## config.mk

```make
export PLATFORM = asap7
export DESIGN_NAME = branch_unit_bht
export DESIGN_NICKNAME = d
export VERILOG_FILES = /design/src/rtl/branch_unit_bht.sv
export SDC_FILE = /design/constraint.sdc
export NUM_CORES = 1
export LEC_CHECK = 0
export ABC_AREA = 1
export ABC_CLOCK_PERIOD_IN_PS = 660
export BUFFER_PORTS_ARGS = -buffer_cell BUFx2_ASAP7_75t_R
export CAP_MARGIN = 20
export CORE_ASPECT_RATIO = 0.5
export CORE_MARGIN = 1.2
export CORE_UTILIZATION = 51
export CORNER = BC
export DETAILED_ROUTE_END_ITERATION = 6
export GPL_ROUTABILITY_DRIVEN = 0
export PLACE_DENSITY_LB_ADDON = 0.3
export SKIP_LAST_GASP = 1
export SLEW_MARGIN = 20
export SYNTH_ARGS = -nofsm -noshare
export SYNTH_HDL_FRONTEND = slang
export SYNTH_SLANG_ARGS = --single-unit
```

## constraint.sdc

```tcl
# times in ps, capacitances in fF
create_clock -name clk -period 660 [get_ports clk]
set_clock_uncertainty 5 [all_clocks]
set_input_delay 198 -clock clk [delete_from_list [all_inputs] [get_ports clk]]
set_output_delay 198 -clock clk [all_outputs]
set_load 0.5 [all_outputs]
```

## src/rtl/branch_unit_bht.sv

```systemverilog
// Branch resolution unit: evaluates RV32I conditional branches, flags mispredictions,
// trains a bimodal table of 2-bit counters and keeps saturating statistics.
module branch_unit_bht #(
  parameter int         XLEN       = 32,
  parameter int         BHT_DEPTH  = 64,
  parameter int         CNT_W      = 16,
  parameter logic [1:0] INIT_STATE = 2'b01
) (
  input  logic             clk,
  input  logic             rst_n,
  input  logic [XLEN-1:0]  pred_pc,
  output logic             pred_taken,
  input  logic             ex_valid,
  input  logic [2:0]       ex_funct3,
  input  logic [XLEN-1:0]  ex_a,
  input  logic [XLEN-1:0]  ex_b,
  input  logic [XLEN-1:0]  ex_pc,
  input  logic [XLEN-1:0]  ex_target,
  input  logic             ex_pred_taken,
  input  logic             flush,
  output logic             res_valid,
  output logic             res_taken,
  output logic             res_mispredict,
  output logic [XLEN-1:0]  res_redirect_pc,
  output logic             res_illegal,
  output logic [CNT_W-1:0] stat_branches,
  output logic [CNT_W-1:0] stat_mispredicts
);

  localparam int IDX_W = $clog2(BHT_DEPTH);

  logic [1:0]       bht_q [BHT_DEPTH];
  logic [1:0]       bht_d [BHT_DEPTH];
  logic [IDX_W-1:0] pred_idx;
  logic [IDX_W-1:0] ex_idx;
  logic             eq, lt, ltu;
  logic             taken, illegal, mispredict, accept;
  logic [XLEN-1:0]  redirect_pc;

  logic             res_valid_q, res_valid_d;
  logic             res_taken_q, res_taken_d;
  logic             res_mispredict_q, res_mispredict_d;
  logic [XLEN-1:0]  res_redirect_pc_q, res_redirect_pc_d;
  logic             res_illegal_q, res_illegal_d;
  logic [CNT_W-1:0] stat_branches_q, stat_branches_d;
  logic [CNT_W-1:0] stat_mispredicts_q, stat_mispredicts_d;

  // PC bits outside the table index never influence the prediction.
  logic unused_pred_pc_bits;
  assign unused_pred_pc_bits = ^{pred_pc[XLEN-1:IDX_W+2], pred_pc[1:0]};

  assign pred_idx   = pred_pc[IDX_W+1:2];
  assign ex_idx     = ex_pc[IDX_W+1:2];
  assign pred_taken = bht_q[pred_idx][1];

  assign eq  = (ex_a == ex_b);
  assign lt  = ($signed(ex_a) < $signed(ex_b));
  assign ltu = (ex_a < ex_b);

  always_comb begin
    taken   = 1'b0;
    illegal = 1'b0;
    case (ex_funct3)
      3'b000:  taken = eq;
      3'b001:  taken = !eq;
      3'b100:  taken = lt;
      3'b101:  taken = !lt;
      3'b110:  taken = ltu;
      3'b111:  taken = !ltu;
      default: illegal = 1'b1;
    endcase
  end

  assign mispredict  = taken ^ ex_pred_taken;
  assign redirect_pc = taken ? ex_target : ex_pc + XLEN'(4);
  assign accept      = ex_valid & ~flush;

  always_comb begin
    res_valid_d       = accept;
    res_taken_d       = res_taken_q;
    res_mispredict_d  = res_mispredict_q;
    res_redirect_pc_d = res_redirect_pc_q;
    res_illegal_d     = res_illegal_q;
    if (ex_valid) begin
      res_taken_d       = taken;
      res_mispredict_d  = mispredict;
      res_redirect_pc_d = redirect_pc;
      res_illegal_d     = illegal;
    end
  end

  always_comb begin
    stat_branches_d    = stat_branches_q;
    stat_mispredicts_d = stat_mispredicts_q;
    if (accept) begin
      if (stat_branches_q != '1)
        stat_branches_d = stat_branches_q + CNT_W'(1);
      if (mispredict && stat_mispredicts_q != '1)
        stat_mispredicts_d = stat_mispredicts_q + CNT_W'(1);
    end
  end

  // The read port sees bht_q, so a same-cycle update to the predicted index shows up next cycle.
  always_comb begin
    bht_d = bht_q;
    if (accept && !illegal) begin
      if (taken && bht_q[ex_idx] != 2'b11)
        bht_d[ex_idx] = bht_q[ex_idx] + 2'b01;
      else if (!taken && bht_q[ex_idx] != 2'b00)
        bht_d[ex_idx] = bht_q[ex_idx] - 2'b01;
    end
  end

  always_ff @(posedge clk or negedge rst_n) begin
    if (!rst_n) begin
      for (int i = 0; i < BHT_DEPTH; i++)
        bht_q[i] <= INIT_STATE;
      res_valid_q        <= 1'b0;
      res_taken_q        <= 1'b0;
      res_mispredict_q   <= 1'b0;
      res_redirect_pc_q  <= '0;
      res_illegal_q      <= 1'b0;
      stat_branches_q    <= '0;
      stat_mispredicts_q <= '0;
    end else begin
      bht_q              <= bht_d;
      res_valid_q        <= res_valid_d;
      res_taken_q        <= res_taken_d;
      res_mispredict_q   <= res_mispredict_d;
      res_redirect_pc_q  <= res_redirect_pc_d;
      res_illegal_q      <= res_illegal_d;
      stat_branches_q    <= stat_branches_d;
      stat_mispredicts_q <= stat_mispredicts_d;
    end
  end

  assign res_valid        = res_valid_q;
  assign res_taken        = res_taken_q;
  assign res_mispredict   = res_mispredict_q;
  assign res_redirect_pc  = res_redirect_pc_q;
  assign res_illegal      = res_illegal_q;
  assign stat_branches    = stat_branches_q;
  assign stat_mispredicts = stat_mispredicts_q;

endmodule

```

After elaboration in Yosys (flattened, before gate mapping) --
Index checks and enable logic that the tools add are counted.
Storage, ports and cells: input bits 168, output and inout bits 69, logic and storage cells 126, bits in registers 196
Cells by class: eq/ne operators 9, reduce and logical (&&, ||, !) cells 16, magnitude comparators 5, add/subtract/negate cells 5, multiplexer cells 15, bitwise gates (word level) 5
Operator list (number):
- 128-bit bitwise mux | 2
- 128-bit two-way mux | 2
- 32-bit less-than comparator | 2
- 16-bit by 1-bit adder with 16-bit output, second input constant | 2
- 32-bit by 3-bit adder with 32-bit output, second input constant | 1
- 32-bit equality test | 1
- 32-bit two-way mux | 1
- 16-bit != test, second input constant | 2
- 2-bit binary-select mux with 6-bit select | 2
- 7-bit greater-or-equal comparator, second input constant | 2
- 6-bit inverter with 7-bit output | 2
- 2-bit demux with 6-bit select | 1
- 3-bit equality test, second input constant | 4
- 2-bit two-way mux | 5
- 7-bit by 1-bit less-than comparator with 1-bit output, second input constant | 1
- 1-bit one-hot mux with 6 select lines | 1
- 2-bit AND reduction | 3
- 6-bit OR reduction | 1
- 1-bit logical AND | 5
- 1-bit logical NOT | 4
- 2-bit nonzero test | 2
- 3-bit by 1-bit equality test with 1-bit output, second input constant | 1
- 3-bit logical NOT | 1
- 2-bit by 1-bit adder with 2-bit output, second input constant | 1
- other kinds (6) | 6

Logic depth before layout (Yosys ltp) --
depth in word-level cells 8, depth in mapped cells 20, gate-level depth less buffers 16

Worst setup path before layout --
No wires, ideal clock.
path kind input -> output, start point input port pred_pc[3], end point output port pred_taken, setup slack 112.8 ps, path buffers 2, cell stages on the path 10, data arrival time 344.2 ps, data required time 457.0 ps, path through BUFx2 -> BUFx2 -> OA21x2 -> OA21x2 -> AO21x1 -> OA21x2 -> OAI21x1 -> AO21x1 -> AO21x1 -> NAND2x1
Between the ends: longest elaborated chain between the ends 4
Ends and longest elaborated chain:
- start: declaration | RTL line 11 | input logic [XLEN-1:0] pred_pc,
- 6-bit inverter with 7-bit output (not written as such) | RTL line 54 | assign pred_taken = bht_q[pred_idx][1];
- 2-bit binary-select mux with 6-bit select | RTL line 54
- 2-bit two-way mux (not written as such) (2 in series) | RTL line 54
- end: declaration | RTL line 12 | output logic pred_taken,
No other way between the ends. The select of a mux whose other input is x is not followed.

Worst setup path in the final report --
start point input port pred_pc[2], end point output port pred_taken
The elaborated chain is that of the path after synthesis.

==> results.ini <==
[run_status]
result_of_the_run = finished clean

[route]
drt_iter0_markers = 297
drt-pass1-iter-count = 3
totalWireLength_um = 5554
viasPerCell = 7.115
drtAntennaViolNets = 0
route.vias.total = 17890
drc = 0
average_wire_per_standard_cell_um = 2.209

[timing]
pins_over_their_slew_limit = 0
grt_setup_unrepaired = no
worst_slew_pin_slew_ps = 191.3
relSlewSlack_pct = 40.23
timing.fmax_mhz = 1641
setup_viol = 0
final.min_clock_period_ps = 609.5
final_hold_viol_count = 0
min_period_over_period_pct = 92.34
final.hold.worst_slack_ps = 34.56
totalNegativeSetupSlack_ps = 0

[worst_setup_path]
worstSetupPathType = in -> out
worst-path-max-fanout = 48
timing.critical_path.to_type = output port
category_of_the_worst_setup_path_launch_point = input port
worst_r2r_startpoint = bht_q[111]$_DFFE_PN0P_
critical-path-max-stage-delay_ps = 43
critPathBufInv = 3
cp.arrival_ps = 406
crit_path_cell_trace = BUFx2 -> BUFx3 -> NOR2x1 -> AO21x1 -> AO21x1 -> OA21x2 -> OA21x2 -> OA21x2 -> OAI21x1 -> NAND2x1 -> BUFx2
critPathSlowestCell = BUFx3
path_delay_family = compound AO/OA/AOI/OAI gates
worst-endpoint-required_ps = 457
critical_path.most_common_cell = OA21x2
crit_start = pred_pc[2]

[clocking]
root_buffer = BUFx8
tritoncts_num_sinks = 196
clkTransAtPathRegs_ps = 12
clock_tree.buffer_depth = 2
cts_hold_buf = 0
tritoncts.num_buffers = 17
tritoncts = done
cts_setup_buffers = 0
clock_latency_ps = 63
post_cts_resized = 0
h-tree-depth = 4

[die]
start_util_pct = 51.67
floorplan.die.height_um = 18.23
rows = 58
chipWidth_um = 34.06
core_area_sq_um = 494.7
die_area_sq_um = 620.9
num_io_pins = 237

[global_route]
globalRoute.busiestLayer = M2
gr-usage-all-layers_pct = 10.94
m3_routing_resource_usage_after_global_routing_pct = 22.35
grt_max_degree = 79
global_route_wire_length_before_repair_um = 8626
grt_overflow_total = 0
grt_pass1_vias = 16500
global_route.usage.m2_pct = 24.72
global_route.usage.m4_pct = 3.164

[yosys]
post_synth_inst_count = 1998
synth-main-ff-cell = DFFASRHQNx1
post-synth-top-area-cell = DFFASRHQNx1
ys.warnings.count = 1
synth_sequential_area_ratio_pct = 29.07
post-synth-top-area-fraction_pct = 29.07
synthTopCellsByCount = 357 x INVx1, 292 x NAND2x1, 216 x OAI21x1, 196 x DFFASRHQNx1, 119 x NOR2x1
number_of_synthesized_register_bits = 196
post_synth_main_area_contributors = DFFASRHQNx1 29%, NAND2x1 10%, OAI21x1 9.9%
post_synth_num_cell_types = 39
mapped_area_sq_um = 255.6
post-synth-top-count-cell = INVx1
synthArstFlopShare_pct = 100.0
postSynthAreaPerCell_sq_um = 0.1279

[final_layout]
ff_latch_area_sq_um = 74.30
layout.core_utilization_pct = 57.72
layoutNonFillerInstCount = 2514
n_antenna_cell = 0
drive_above_1_share_pct = 26.14
nNetsFinal = 2523
area_grow_syn2layout_pct = 11.70
final.fill_count = 2688
multi_input_comb_area_sq_um = 154.3

[min_path]
source_of_the_worst_hold_timing_path = stat_mispredicts[15]$_DFFE_PN0P_
min-delay-path-class = reg -> reg

[placement]
dp_hpwl_um = 4102
port_buffers = 210
post-place-cells = 2482

[job]
max_cap_viols = 0

[power_and_ir_drop]
power-per-cell-area_nw_per_um2 = 4778
worst_ir_drop_vdd_mv = 2.994
p_leak_nw = 160.1

layer usage:
layer	part of all wire (%)	wire length (um)
M7	0.090	5
M6	0.018	1
M5	5.0	277
M4	10	574
M3	49	2730
M2	35	1965
cell usage in the layout (no fill, tap or decap), types with 31 or more instances in the layout:
master and n:
AOI21x1 50, NAND3x1 107, BUFx2 210, AOI22x1 58, AND3x1 31, TIEHIx1 196, NAND2x1 292, OAI21x1 216
XOR2x2 54, NOR2x1 119, NAND2x2 45, OA21x2 59, XNOR2x2 34, AND2x2 98, INVx1 357, AO21x1 90
DFFASRHQNx1 196
flip-flops by register name, summed over array words and instances (netlist names):
register and flops:
stat_branches 16, bht_q 128, res_taken 1, stat_mispredicts 16, res_illegal 1, res_mispredict 1, res_redirect_pc 32, res_valid 1
stage by stage:
| step | power, mW | cell area, sq um | worst slack [ps] |
|---|---|---|---|
| 2_1_floorplan | 0.7901 | 264.1 | 112.8 |
| 3_3_place_gp | 0.8865 | 276.9 | 55.10 |
| 3_5_place_dp | 0.8900 | 276.9 | 56.58 |
| 4_1_cts | 1.370 | 285.5 | 56.63 |
| 5_1_grt | 1.407 | 285.5 | 44.73 |
| 6_report | 1.364 | 285.5 | 50.53 |
final cells by class:
| class | instances | area share (%) |
|---|---|---|
| timing repair buffer | 240 | 6.720 |
| sequential | 196 | 26.02 |
| tap | 146 | 1.491 |
| tie | 196 | 3.003 |
| clock inverter | 13 | 1.042 |
| inverter | 368 | 5.714 |
| clock buffer | 19 | 1.966 |
| multi-input combinational | 1336 | 54.04 |
cells by family after synthesis:
| kind of cell | synth area share (%) |
|---|---|
| AND/OR/NAND/NOR | 32.62 |
| AO/OA/AOI/OAI | 21.66 |
| buffers and inverters | 10.55 |
| flip-flops | 29.07 |
| XOR/XNOR | 5.932 |
| adder cells (fa/ha/maj) | 0.1540 |
| other | 0.01711 |
final timing paths:
| path | to | slack, ps | cells past startpoint |
|---|---|---|---|
| worst max-delay path | pred_taken | 51 | 11 |
| worst min-delay path | stat_mispredicts[15]$_DFFE_PN0P_ | 35 | 1 |
| worst max register to register | bht_q[100]$_DFFE_PN1P_ | 288 | 17 |
| worst min register to register | stat_mispredicts[15]$_DFFE_PN0P_ | 35 | 1 |
| max in group asynchronous | bht_q[54]$_DFFE_PN1P_ | 379 | 2 |
| min in group asynchronous | bht_q[93]$_DFFE_PN0P_ | 140 | 1 |
power breakdown:
group | switching (mW) | internal, mW
combinational | 0.300 | 0.186
sequential | 0.0273 | 0.369
clock | 0.219 | 0.262
No activity file was read; power rests on OpenSTA's default activity.
